### config.mk
export PLATFORM = ihp-sg13g2
export DESIGN_NAME = cva6_accel_predecode_buffer
export DESIGN_NICKNAME = d
export VERILOG_FILES = /design/src/rtl/ara_pkg.sv /design/src/rtl/cva6_accel_predecode_unit.sv /design/src/rtl/cva6_accel_predecode_buffer.sv
export SDC_FILE = /design/constraint.sdc
export NUM_CORES = 1
export LEC_CHECK = 0
export ABC_AREA = 1
export BUFFER_PORTS_ARGS = -buffer_cell sg13g2_buf_1
export CORE_UTILIZATION = 25
export CTS_BUF_LIST = sg13g2_buf_4 sg13g2_buf_8
export DETAILED_ROUTE_END_ITERATION = 8
export GPL_TIMING_DRIVEN = 0
export PLACE_DENSITY_LB_ADDON = 0.1
export SLEW_MARGIN = 10
export SYNTH_ARGS = -nofsm -noshare
export SYNTH_HDL_FRONTEND = slang
export SYNTH_SLANG_ARGS = --single-unit
### constraint.sdc
create_clock -name clk_i -period 1.4 [get_ports clk_i]
set_input_delay 0.07 -clock clk_i [delete_from_list [all_inputs] [get_ports clk_i]]
set_output_delay 0.07 -clock clk_i [all_outputs]
set_load 0.05 [all_outputs]
### src/rtl/ara_pkg.sv
// Shared types and encodings for the CVA6 accelerator predecode buffer.
package ara_pkg;

    typedef struct packed {
        logic accel;
        logic rs1;
        logic rs2;
        logic rd;
        logic fs1;
        logic fs2;
        logic fd;
        logic vfp;
        logic load;
        logic store;
        logic cfg;
    } predecode_flags_t;

    typedef struct packed {
        logic [31:0]      instr;
        predecode_flags_t flags;
    } fifo_entry_t;

    localparam logic [6:0] OpcodeVec     = 7'b1010111;
    localparam logic [6:0] OpcodeLoadFp  = 7'b0000111;
    localparam logic [6:0] OpcodeStoreFp = 7'b0100111;
    localparam logic [6:0] OpcodeSystem  = 7'b1110011;
    localparam logic [6:0] OpcodeAmo     = 7'b0101111;

    localparam logic [2:0] OPIVV = 3'b000;
    localparam logic [2:0] OPFVV = 3'b001;
    localparam logic [2:0] OPMVV = 3'b010;
    localparam logic [2:0] OPIVI = 3'b011;
    localparam logic [2:0] OPIVX = 3'b100;
    localparam logic [2:0] OPFVF = 3'b101;
    localparam logic [2:0] OPMVX = 3'b110;
    localparam logic [2:0] OPCFG = 3'b111;

    localparam logic [5:0] VWXUNARY0    = 6'b010000;
    localparam logic [5:0] VFWUNARY0    = 6'b010000;
    localparam logic [6:0] VSETVL_FUNC7 = 7'b1000000;

    // Legal {mew,width} encodings of vector loads/stores sharing the FP opcodes
    localparam int unsigned NumMemEnc = 8;
    localparam logic [NumMemEnc-1:0][3:0] VecMemEnc = {
        4'b0000, 4'b0101, 4'b0110, 4'b0111,
        4'b1000, 4'b1101, 4'b1110, 4'b1111
    };

    localparam int unsigned NumVecCsr = 7;
    localparam logic [NumVecCsr-1:0][11:0] VecCsr = {
        12'h008, 12'h009, 12'h00A, 12'h00F,
        12'hC20, 12'hC21, 12'hC22
    };

    function automatic logic is_vec_mem_enc(input logic [3:0] enc);
        logic hit;
        hit = 1'b0;
        for (int unsigned i = 0; i < NumMemEnc; i++) begin
            if (VecMemEnc[i] == enc) hit = 1'b1;
        end
        return hit;
    endfunction

    function automatic logic is_vec_csr(input logic [11:0] csr);
        logic hit;
        hit = 1'b0;
        for (int unsigned i = 0; i < NumVecCsr; i++) begin
            if (VecCsr[i] == csr) hit = 1'b1;
        end
        return hit;
    endfunction

endpackage

### src/rtl/cva6_accel_predecode_unit.sv
// Combinational first-pass decode of one instruction into predecode flags.
// ARA_VAMO_PREDECODE_EN routes vector AMOs to the accelerator.
module cva6_accel_predecode_unit
    import ara_pkg::*;
(
    input  logic [31:0]      instr,
    output predecode_flags_t flags_c
);

    logic [6:0] opcode;
    logic [2:0] funct3;
    logic [5:0] func6;
    logic [6:0] func7;
    logic       unused_fields;

    assign opcode        = instr[6:0];
    assign funct3        = instr[14:12];
    assign func6         = instr[31:26];
    assign func7         = instr[31:25];
    assign unused_fields = ^{instr[19:15], instr[11:7]};

    always_comb begin
        flags_c = '0;
        case (opcode)
            OpcodeVec: begin
                flags_c.accel = 1'b1;
                case (funct3)
                    OPFVV: begin
                        flags_c.vfp = 1'b1;
                        flags_c.fd  = (func6 == VFWUNARY0);
                    end
                    OPMVV: flags_c.rd = (func6 == VWXUNARY0);
                    OPIVX, OPMVX: flags_c.rs1 = 1'b1;
                    OPFVF: begin
                        flags_c.fs1 = 1'b1;
                        flags_c.vfp = 1'b1;
                    end
                    OPCFG: begin
                        flags_c.rs1 = 1'b1;
                        flags_c.rd  = 1'b1;
                        flags_c.cfg = 1'b1;
                        flags_c.rs2 = (func7 == VSETVL_FUNC7);
                    end
                    default: ;
                endcase
            end
            // Scalar FP loads/stores fall through with all flags clear
            OpcodeLoadFp, OpcodeStoreFp: begin
                if (is_vec_mem_enc({instr[28], funct3})) begin
                    flags_c.accel = 1'b1;
                    flags_c.rs1   = 1'b1;
                    flags_c.rs2   = (instr[27:26] == 2'b10);
                    flags_c.load  = (opcode == OpcodeLoadFp);
                    flags_c.store = (opcode == OpcodeStoreFp);
                end
            end
            OpcodeSystem: begin
                if ((funct3 inside {3'b001, 3'b010, 3'b011, 3'b101, 3'b110, 3'b111})
                    && is_vec_csr(instr[31:20])) begin
                    flags_c.accel = 1'b1;
                    flags_c.rs1   = 1'b1;
                    flags_c.rs2   = 1'b1;
                    flags_c.rd    = 1'b1;
                end
            end
`ifdef ARA_VAMO_PREDECODE_EN
            OpcodeAmo: begin
                if (funct3 inside {3'b000, 3'b101, 3'b110, 3'b111}) begin
                    flags_c.accel = 1'b1;
                    flags_c.rs1   = 1'b1;
                end
            end
`endif
            default: ;
        endcase
    end

endmodule

### src/rtl/cva6_accel_predecode_buffer.sv
// Predecoding instruction FIFO with outstanding-credit and vset* serialisation gating.
// ARA_VAMO_PREDECODE_EN (in the predecode unit) makes vector AMOs count as accelerator ops.
module cva6_accel_predecode_buffer
    import ara_pkg::*;
#(
    parameter int unsigned Depth          = 4,
    parameter int unsigned MaxOutstanding = 8,
    parameter int unsigned CntWidth       = $clog2(MaxOutstanding + 1)
) (
    input  logic                clk_i,
    input  logic                rst_ni,
    input  logic                flush_i,
    input  logic [31:0]         instr_i,
    input  logic                instr_valid_i,
    output logic                instr_ready_o,
    output logic [31:0]         out_instr_o,
    output predecode_flags_t    out_flags_o,
    output logic                out_valid_o,
    input  logic                out_ready_i,
    input  logic                accel_done_i,
    input  logic                vcfg_done_i,
    output logic [CntWidth-1:0] outstanding_o,
    output logic                vcfg_pending_o
);

    localparam int unsigned PtrWidth = (Depth > 1) ? $clog2(Depth) : 1;
    localparam int unsigned PtrFull  = PtrWidth + 1;

    typedef enum logic {IDLE, WAIT_CFG} vcfg_state_e;

    fifo_entry_t        mem [Depth];
    logic [PtrWidth:0]  wr_ptr, rd_ptr;
    fifo_entry_t        head;
    predecode_flags_t   dec_flags;
    vcfg_state_e        state;
    logic               full, empty, gated, push, pop, pop_accel;

    cva6_accel_predecode_unit u_predecode (
        .instr   (instr_i),
        .flags_c (dec_flags)
    );

    assign full  = (wr_ptr[PtrWidth] != rd_ptr[PtrWidth])
                && (wr_ptr[PtrWidth-1:0] == rd_ptr[PtrWidth-1:0]);
    assign empty = (wr_ptr == rd_ptr);
    assign head  = mem[rd_ptr[PtrWidth-1:0]];

    // Only accelerator heads wait on credits or a pending vset*; scalars always flow
    assign gated = head.flags.accel
                && ((outstanding_o == CntWidth'(MaxOutstanding)) || vcfg_pending_o);

    assign instr_ready_o  = !full;
    assign out_valid_o    = !empty && !gated;
    assign out_instr_o    = head.instr;
    assign out_flags_o    = head.flags;
    assign vcfg_pending_o = (state == WAIT_CFG);

    assign push      = instr_valid_i && !full;
    assign pop       = out_valid_o && out_ready_i;
    assign pop_accel = pop && head.flags.accel;

    // Storage and pointers; flush drops the FIFO contents including a same-cycle push
    always_ff @(posedge clk_i or negedge rst_ni) begin
        if (!rst_ni) begin
            wr_ptr <= '0;
            rd_ptr <= '0;
            for (int unsigned i = 0; i < Depth; i++) mem[i] <= '0;
        end else if (flush_i) begin
            wr_ptr <= '0;
            rd_ptr <= '0;
        end else begin
            if (push) begin
                mem[wr_ptr[PtrWidth-1:0]] <= '{instr: instr_i, flags: dec_flags};
                wr_ptr <= wr_ptr + PtrFull'(1);
            end
            if (pop) rd_ptr <= rd_ptr + PtrFull'(1);
        end
    end

    // Issued-but-uncompleted accelerator instructions; flush leaves them alone
    always_ff @(posedge clk_i or negedge rst_ni) begin
        if (!rst_ni) begin
            outstanding_o <= '0;
        end else if (pop_accel && !accel_done_i) begin
            outstanding_o <= outstanding_o + CntWidth'(1);
        end else if (!pop_accel && accel_done_i && (outstanding_o != '0)) begin
            outstanding_o <= outstanding_o - CntWidth'(1);
        end
    end

    always_ff @(posedge clk_i or negedge rst_ni) begin
        if (!rst_ni) begin
            state <= IDLE;
        end else begin
            case (state)
                IDLE:     if (pop && head.flags.cfg) state <= WAIT_CFG;
                WAIT_CFG: if (vcfg_done_i) state <= IDLE;
                default:  state <= IDLE;
            endcase
        end
    end

    a_no_done_underflow: assert property (@(posedge clk_i) disable iff (!rst_ni)
        !(accel_done_i && !pop_accel && (outstanding_o == '0)));

endmodule

==> metrics.txt, run 1 <==
via count approximately 7.6k; crit end category primary output; #FFs+latches synth between 150 and 200; Hold Path Class in2reg; I/O Pins 89; hold slack 0.0438 ns; clk root buf buf_8; crit path max fanout 8; Ant. Diodes 0; final hold violations 0; CP Launch Type flip-flop; DR pass1 iterations 4; Die Wd approximately 280 um; row count 65; worst setup path class reg2out; max cap viols 0; final worst-path setup slack -0.0314 ns; CP dominant cell by count buf_8; WL final ~46000 um; largest net degree at the start of global routing 17; Worst path top cell family by delay buffers and inverters; Num CTS Buffers 49; Buf/Inv on CP 6; RSZ-0062 raised after global routing true; top cells by count, synth 179 x dfrbpq_1, 173 x nand2_1, 156 x a21oi_1, 84 x nor2_1, 81 x o21ai_1; Worst Path Arrival 1.36 ns; Final Setup Violations 24; DR WL Metal3 21200 um; CTS Sinks 179; Layout Cells excl Fill 1229; starting density of the core 0.252; Post-synth top flop dfrbpq_1; synth top area cells dfrbpq_1 57%, a21oi_1 9.3%, nand2_1 8.2%, o21ai_1 4.8%, nor2_1 4.0%; Power Dens Cells 735 nW/um^2; Power Total 17.4 mW; IO buf count 87; die area approximately 80000 um^2; post-layout min period 1.43 ns; post-synthesis sequential area ratio 0.574; post-synthesis cell area 15300 um^2; worst rel slew slack 0.821; slowest cell on the critical path a22oi_1; post-DR vias/cell 6.16; gr ovfl total 0; Post-Place Setup Slack -0.886 ns; Max VDD drop 13.4 mV; post-synth net total roughly 960; synthesized area per cell 16.6 um^2; wire length on Metal2 approximately 24000 um; Fillers 3759; failing checks max-fanout violations, negative setup slack; Yosys top cell by area dfrbpq_1; P&R area growth vs syn 54.9%; outcome finished, violations left; dominant cell by count in the synthesized netlist dfrbpq_1; die height roughly 280 um; drt first-iter violations 291; Tapcells 0; final slew viol count 0; GPL Wtd Cong roughly 0.49; core area 60600 um^2; HPWL after detailed placement about 34000 um; Crit path largest cell delay about 0.22 ns; final net count around 1.3k; share of cells above drive strength 1 0.348; top-area cell type share of the netlist area 0.574; initial antenna violation count 0; Routed Antenna Nets 0; H-tree lvl count 5; pins over their fanout limit 1; DP Cell Count roughly 1.1k; GRT Resource Usage Total 0.0753; WP data required 1.33 ns; Synth warnings 1; drt drc 0; leak pwr 2540 nW; worst-path cell chain buf_8, buf_8, buf_16, buf_16, buf_8, a21oi_1, a22oi_1, buf_8; slew of the pin with the lowest slew margin 0.449 ns; number of global-route vias before repair 8114; CTS max path bufs 3; clock latency on the worst-skew pair 0.31 ns; Mapped Cells 919; clk_skew between 0.004 and 0.005 ns; CTS tree built; drt wl/cell 37.4 um; Detail Route Metal4 WL 570 um; first-pass GRT wire length around 66000 um; unique cell type count in the Yosys netlist 30; final worst-path cycle share 1.02; clk slew on worst S/H paths 0.03 ns; fmax 699 MHz
## what timing repair did
| item | CTS | global route |
|---|---|---|
| hold endpoints to repair | 58 | 0 |
| setup buffers | 38 | 28 |
| setup endpoints to repair | 210 | 210 |
| pin swaps | 22 | 45 |
| gates resized for setup | 403 | 206 |
| hold buffers | 18 | 0 |
## where the power goes
part | internal, mW | total (mW) | switching [mW]
clock | 2.59 | 4.26 | 1.66
combinational | 2.10 | 4.35 | 2.26
sequential | 8.34 | 8.78 | 0.441
total | 13.0 | 17.4 | 4.36
## state kept, by name, indices dropped and copies added (netlist names)
register        count
mem               168
outstanding_o       4
rd_ptr              3
wr_ptr              3
vcfg_pending_o      1
## metal layers
layer | track usage | share of wire | vias up
Metal5 | 0 | 0 | -
Metal4 | 0 | 0.012 | 0
Metal3 | 0.128 | 0.46 | 77
Metal2 | 0.177 | 0.53 | 3614
Metal1 | - | - | 3878
## logic make-up (layout without fill, tap and decap cells)
family | after synthesis | in the layout | share of synthesized area
XOR/XNOR | 5 | 5 | 0.00475
other | 1 | 1 | 0.000475
AND/OR/NAND/NOR | 307 | 307 | 0.156
buffers and inverters | 117 | 427 | 0.0576
multiplexers | 32 | 32 | 0.0380
AO/OA/AOI/OAI | 278 | 278 | 0.170
flip-flops | 179 | 179 | 0.574
## final timing paths
path,start,endpoint,slack [ns],depth (start not counted)
worst max-delay path,rd_ptr[0],out_flags_o[3],-0.03,8
worst min-delay path,instr_i[26],mem[166],0.04,3
worst max register to register,rd_ptr[0],mem[43],-0.03,12
min in group asynchronous,rst_ni,vcfg_pending_o,0.34,3
worst min register to register,mem[101],mem[101],0.28,2
max in group asynchronous,rst_ni,mem[45],0.40,5
## cell type report
| class | count | area [um^2] | area share |
|---|---|---|---|
| Sequential cell | 179 | 8770 | 0.371 |
| Buffer | 56 | 1780 | 0.0750 |
| Clock inverter | 13 | 70.8 | 0.00299 |
| Clock buffer | 49 | 1160 | 0.0488 |
| Tie cell | 1 | 7.26 | 0.000307 |
| Multi-Input combinational cell | 622 | 6410 | 0.271 |
| Timing Repair Buffer | 255 | 5120 | 0.216 |
| Inverter | 54 | 354 | 0.0149 |
## stage by stage
| step | instance area, um^2 | util | TNS [ns] |
|---|---|---|---|
| finish | 23700 | 0.390 | -0.241 |
| global route | 23700 | 0.390 | -15.00 |
| CTS | 21600 | 0.357 | -4.44 |
| detailed placement | 17100 | 0.282 | -98.91 |
| global placement | 16400 | 0.271 | -667.32 |
| floorplan | 15800 | - | -3.69 |
## layout by cell type, fill, tap and decap left out, types with 4 or more instances in the layout
cell type and instances:
nand3_1 9, xnor2_1 5, a22oi_1 41, inv_1 60, buf_8 132, nor3_1 10, inv_8 4, a21oi_2 92
buf_16 79, nor2_2 39, nand2_1 132, mux2_1 32, buf_4 11, buf_1 104, buf_2 16, nand4_1 8
nor2_1 50, dfrbpq_1 176, nand2_2 43, a21oi_1 64, o21ai_1 81, dlygate4sd3_1 18
## worst min-delay path, delay by kind of cell
family          cells  cell delay [ns]
buf+inv             2             0.15
compound gates      1             0.07
No activity file was read; power rests on OpenSTA's default activity.
==> run 2, diff against run 1 <==
--- a/config.mk
+++ b/config.mk
@@ -7,7 +7,7 @@
 export LEC_CHECK = 0
 export ABC_AREA = 1
 export BUFFER_PORTS_ARGS = -buffer_cell sg13g2_buf_1
-export CORE_UTILIZATION = 25
+export CORE_UTILIZATION = 60
 export CTS_BUF_LIST = sg13g2_buf_4 sg13g2_buf_8
 export DETAILED_ROUTE_END_ITERATION = 8
 export GPL_TIMING_DRIVEN = 0
==> run 2 against run 1 <==
Against the previous run: the flow still finishes with violations (max-fanout violations, negative setup slack); fmax is 5.8% lower; hold slack lost 0.013 ns; clock power about the same; cell count shrank 0.90%; sequential power grew 1%.
==> metrics.txt, run 2 (synthesis results as in run 1) <==
Metal4 Use GR 0.00730; share of cells above drive strength 1 0.308; final worst-path setup slack -0.119 ns; final worst-path cycle share 1.08; Critical R2R Launch rd_ptr[0]; slew of the pin with the lowest slew margin 0.336 ns; Final Setup Violations 117; max cap viols 0; Worst Path Arrival 1.70 ns; Power Dens Cells 785 nW/um^2; drt drc 0; Routed Antenna Nets 0; Ant. Diodes 0; HPWL after detailed placement around 26000 um; final net count 1246; failing checks max-fanout violations, negative setup slack; final setup TNS -4.47 ns; Metal3 GRT Util 0.198; DP Cell Count 1099; IO buf count 87; Critical Path Sink mem[64]; final hold violations 0; commonest non-fill, non-tap cell in the layout dfrbpq_1; starting density of the core 0.621; most frequent cells in the layout 177 x dfrbpq_1, 160 x nand2_1, 123 x buf_8, 104 x buf_1, 89 x a21oi_1; clk root buf buf_8; fmax 658 MHz; pins over their fanout limit 1; CTS Sinks 179; final slew viol count 0; GRT Resource Usage Total 0.130; max reg flops 168; top flop regs mem: 168 flops, outstanding_o: 4 flops; die height 195 um; outcome finished, violations left; drt first-iter violations about 900; Max VDD drop 10.4 mV; Hold Path Class in2reg; RSZ-0062 raised after global routing true; WL final 47900 um; FF-to-FF setup slack -0.12 ns; clock latency on the worst-skew pair about 0.33 ns; worst r2r dst mem[64]; Die Wd 195 um; Layout Cells excl Fill 1218; clk_skew 0.0240 ns; row count 41; I/O Pins 89; worst rel slew slack 0.866; DR pass1 iterations 5; crit end category flip-flop; CTS tree built; via count 9070; H-tree lvl count 5; GPL Wtd Cong 0.521; crit path max fanout 8; drt wl/cell 39.4 um; leak pwr between 400 and 500 nW; CP Launch Type flip-flop; r2r worst-path depth 13; clk slew on worst S/H paths 0.03 ns; Metal2 usage 0.330; core area 24600 um^2; gr ovfl total 0; Num CTS Buffers 49; die area 37900 um^2; Tapcells 0; largest net degree at the start of global routing 17; post-DR vias/cell 7.45; WP data required 1.58 ns; Reg with most FFs mem; post-layout min period 1.52 ns; Worst Setup SP rd_ptr[0]; worst setup path class reg2reg; GRT busiest layer Metal2; CTS max path bufs 3; first-pass GRT wire length approximately 57000 um; number of global-route vias before repair 8001; initial antenna violation count 0; P&R area growth vs syn 45.6%
## run 2: area by class of cell
class	instances	area, um^2
inverter	54	332
timing repair buffer	241	4090
buffer	59	1600
tie	1	7.26
fill	581	2380
clock inverter	13	70.8
multi-input combinational	622	6220
clock buffer	49	1160
sequential	179	8770
## run 2: metal layers
layer   wire, um  part of all wire
Metal5       225            0.0047
Metal4      6590              0.14
Metal3     18500              0.39
Metal2     22700              0.47
## run 2: worst min-delay path by stage
stage | end | start | cells after the start | slack, ns
4_1_cts | mem[143] | instr_i[3] | 3 | 0.001
3_3_place_gp | vcfg_pending_o | vcfg_done_i | 2 | 0.22
3_5_place_dp | vcfg_pending_o | vcfg_done_i | 2 | 0.23
5_1_grt | mem[168] | instr_i[28] | 3 | -0.009
2_1_floorplan | rd_ptr[0] | flush_i | 1 | 0.13
6_report | mem[82] | instr_i[28] | 3 | 0.03
## run 2: what timing repair did
| action | 4_1_cts | 5_1_grt |
|---|---|---|
| hold buffers | 17 | 2 |
| pin swaps | 18 | 37 |
| setup buffers | 6 | 36 |
| gates resized for setup | 229 | 249 |
| setup endpoints to repair | 205 | 193 |
| hold endpoints to repair | 54 | 2 |
| cloned | 0 | 0 |
## run 2: where the power goes
part | switching, mW | internal (mW)
Clock | 1.66 | 2.59
Sequential | 0.531 | 8.34
Combinational | 2.40 | 1.94
Total | 4.59 | 12.9
## run 2: worst max-delay path: stages, from the launching register on
cell and delay [ns]:
dfrbpq_1 0.19, buf_8 0.09, xnor2_1 0.10, nand3b_1 0.08
nand2_2 0.07, nor2_2 0.11, nand2_2 0.11, nor2_2 0.14
buf_8 0.11, buf_16 0.09, buf_16 0.08, buf_16 0.08
nor2_2 0.04, a21oi_1 0.08
## run 2: per-stage QoR
stage                      util  instance area, um^2  total power, mW  hold slack (ns)  setup slack [ns]
after floorplan               -                15800             10.7            0.129           -0.0975
after global placement    0.667                16400             11.5            0.223             -3.05
after detailed placement  0.695                17100             11.6            0.234            -0.633
after CTS                 0.801                19700             16.2          0.00146           -0.0103
after global routing      0.904                22200             17.9         -0.00928            -0.219
final                     0.904                22200             17.5           0.0304            -0.119
==> run 3, diff against run 2 <==
--- a/config.mk
+++ b/config.mk
@@ -7,6 +7,7 @@
 export LEC_CHECK = 0
 export ABC_AREA = 1
 export BUFFER_PORTS_ARGS = -buffer_cell sg13g2_buf_1
+export CORE_ASPECT_RATIO = 1.2
 export CORE_UTILIZATION = 60
 export CTS_BUF_LIST = sg13g2_buf_4 sg13g2_buf_8
 export DETAILED_ROUTE_END_ITERATION = 8
==> run 3 against run 2 <==
Against the previous run: the flow still finishes with violations (max-fanout violations, negative setup slack); global-route usage increased by 0.24 points; combinational power is 8.3% higher; utilization rose by 2.6 points; critical path depth is the same; sequential power rose by 0.8%; register-to-register slack barely moved; setup slack worse by 0.014 ns; clock power up 0.9%; cell count up 0.49%; non-clock buffer count increased by 6; flip-flop and latch count stayed put; sequential share of layout area down 1.2 points; largest power group unchanged.
==> metrics.txt, run 3 (synthesis results as in run 1) <==
outcome finished, violations left; failing checks max-fanout violations, negative setup slack; GRT Resource Usage Total 0.132; Routed Antenna Nets 0; highest metal used Metal5; WL final 52900 um; Worst path top cell family by delay simple AND/OR/NAND/NOR gates; GPL Wtd Cong 0.507; commonest non-fill, non-tap cell in the layout dfrbpq_1; CTS Sinks around 180; wire length on Metal2 23700 um; Worst Path Arrival between 1.5 and 2 ns; Fillers approximately 460; worst-path cell chain buf_8, xnor2_1, nand3b_1, nand2_2, nor2_2, nand2_2, nor2_2, buf_8, buf_16, buf_16, buf_16, nor2_2, a21oi_2; final worst-path setup slack -0.133 ns; final hold violations 0; Power Dens Cells 782 nW/um^2; most frequent cells in the layout 179 x dfrbpq_1, 149 x nand2_1, 137 x buf_8, 106 x a21oi_2, 105 x buf_1; Max VDD drop 14.1 mV; final net count 1252; share of cells above drive strength 1 0.343; slowest cell on the critical path dfrbpq_1; number of global-route vias before repair 7981; clk slew on worst S/H paths 0.03 ns; first-pass GRT wire length 57500 um; Reg with most FFs mem; top flop regs mem: 168 flops, outstanding_o: 4 flops; HPWL after detailed placement ~27000 um; Buf/Inv on CP 5; Power Total roughly 18 mW; CTS max path bufs 3; final setup TNS -8.65 ns; final worst-path cycle share 1.10; Core Util, Final 0.930; CTS tree built; Num CTS Buffers 49; core area 24700 um^2; gr ovfl total 0; die area 37900 um^2; max cap viols 0; fmax about 650 MHz; crit path max fanout 8; clock latency on the worst-skew pair 0.32 ns; max reg flops 168; post-layout min period 1.53 ns; leak pwr between 400 and 500 nW; slew of the pin with the lowest slew margin 0.508 ns; Tapcells 0; RSZ-0062 raised after global routing true; final slew viol count 0; initial antenna violation count 0; Final Setup Violations 160; crit end category flip-flop; drt drc 0; Post-Place Setup Slack -0.734 ns; WP data required 1.59 ns; die height 210 um; DR WL Metal3 20900 um; Die Wd 181 um; Crit path largest cell delay 0.18 ns; CP Launch Type flip-flop; Detail Route Metal4 WL a little over 8000 um; clk_skew between 0.01 and 0.015 ns; I/O Pins 89; H-tree lvl count 5; Ant. Diodes 0; pins over their fanout limit 1; drt first-iter violations 1007; DR pass1 iterations 5; drt wl/cell ~43 um; worst rel slew slack 0.798; row count 45; P&R area growth vs syn 50.0%; clk root buf buf_8; post-DR vias/cell 7.71; IO buf count 87; Hold Path Class in2reg; via count 9437; starting density of the core 0.620; worst setup path class reg2reg; largest net degree at the start of global routing 17
-- run 3: timing repair --
| action | CTS | global route |
|---|---|---|
| resized for setup | 255 | 307 |
| hold buffers | 16 | 0 |
| setup buffers | 16 | 35 |
| endpoints found under the hold margin | 55 | 0 |
| pin swaps | 17 | 57 |
| endpoints found under the setup margin | 203 | 190 |
-- run 3: stage by stage --
step / hold WS, ns / area (um^2) / std cells
2_1_floorplan: 0.129 / 15800 / 919
3_3_place_gp: 0.211 / 16400 / 1006
3_5_place_dp: 0.221 / 17100 / 1099
4_1_cts: 0.00104 / 20000 / 1191
5_1_grt: 0.0294 / 22900 / 1224
6_report: 0.0370 / 22900 / 1224
-- run 3: worst paths after layout --
check	start	end	slack, ns	depth (start not counted)
setup / recovery	rd_ptr[0]	mem[155]	-0.13	13
hold / removal	instr_i[28]	mem[82]	0.04	3
setup reg to reg	rd_ptr[0]	mem[155]	-0.13	13
hold reg to reg	mem[107]	mem[107]	0.29	2
max in group asynchronous	rst_ni	mem[142]	0.66	4
min in group asynchronous	rst_ni	wr_ptr[2]	0.29	3
-- run 3: layout make-up --
class	count	area, um^2	share of cell area
Sequential cell	179	8770	0.383
Multi-Input combinational cell	622	6430	0.281
Timing Repair Buffer	246	4490	0.196
Buffer	60	1670	0.0727
Clock buffer	49	1160	0.0504
Inverter	54	332	0.0145
Clock inverter	13	70.8	0.00309
Tie cell	1	7.26	0.000317
-- run 3: worst register-to-register path, stage by stage (launching register included) --
cell and delay [ns]:
dfrbpq_1 0.18, buf_8 0.09, xnor2_1 0.13, nand3b_1 0.09, nand2_2 0.07, nor2_2 0.11, nand2_2 0.09, nor2_2 0.17
buf_8 0.13, buf_16 0.08, buf_16 0.08, buf_16 0.07, nor2_2 0.04, a21oi_2 0.08
-- run 3: power breakdown --
part	total (mW)	internal, mW	switching (mW)
combinational	4.70	2.11	2.59
clock	4.29	2.59	1.69
sequential	8.94	8.34	0.602
total	17.9	13.0	4.89
-- run 3: per-layer routing --
layer   track usage  vias up
Metal5            0        -
Metal4       0.0139       25
Metal3        0.201      978
Metal2        0.331     4569
Metal1            -     3865
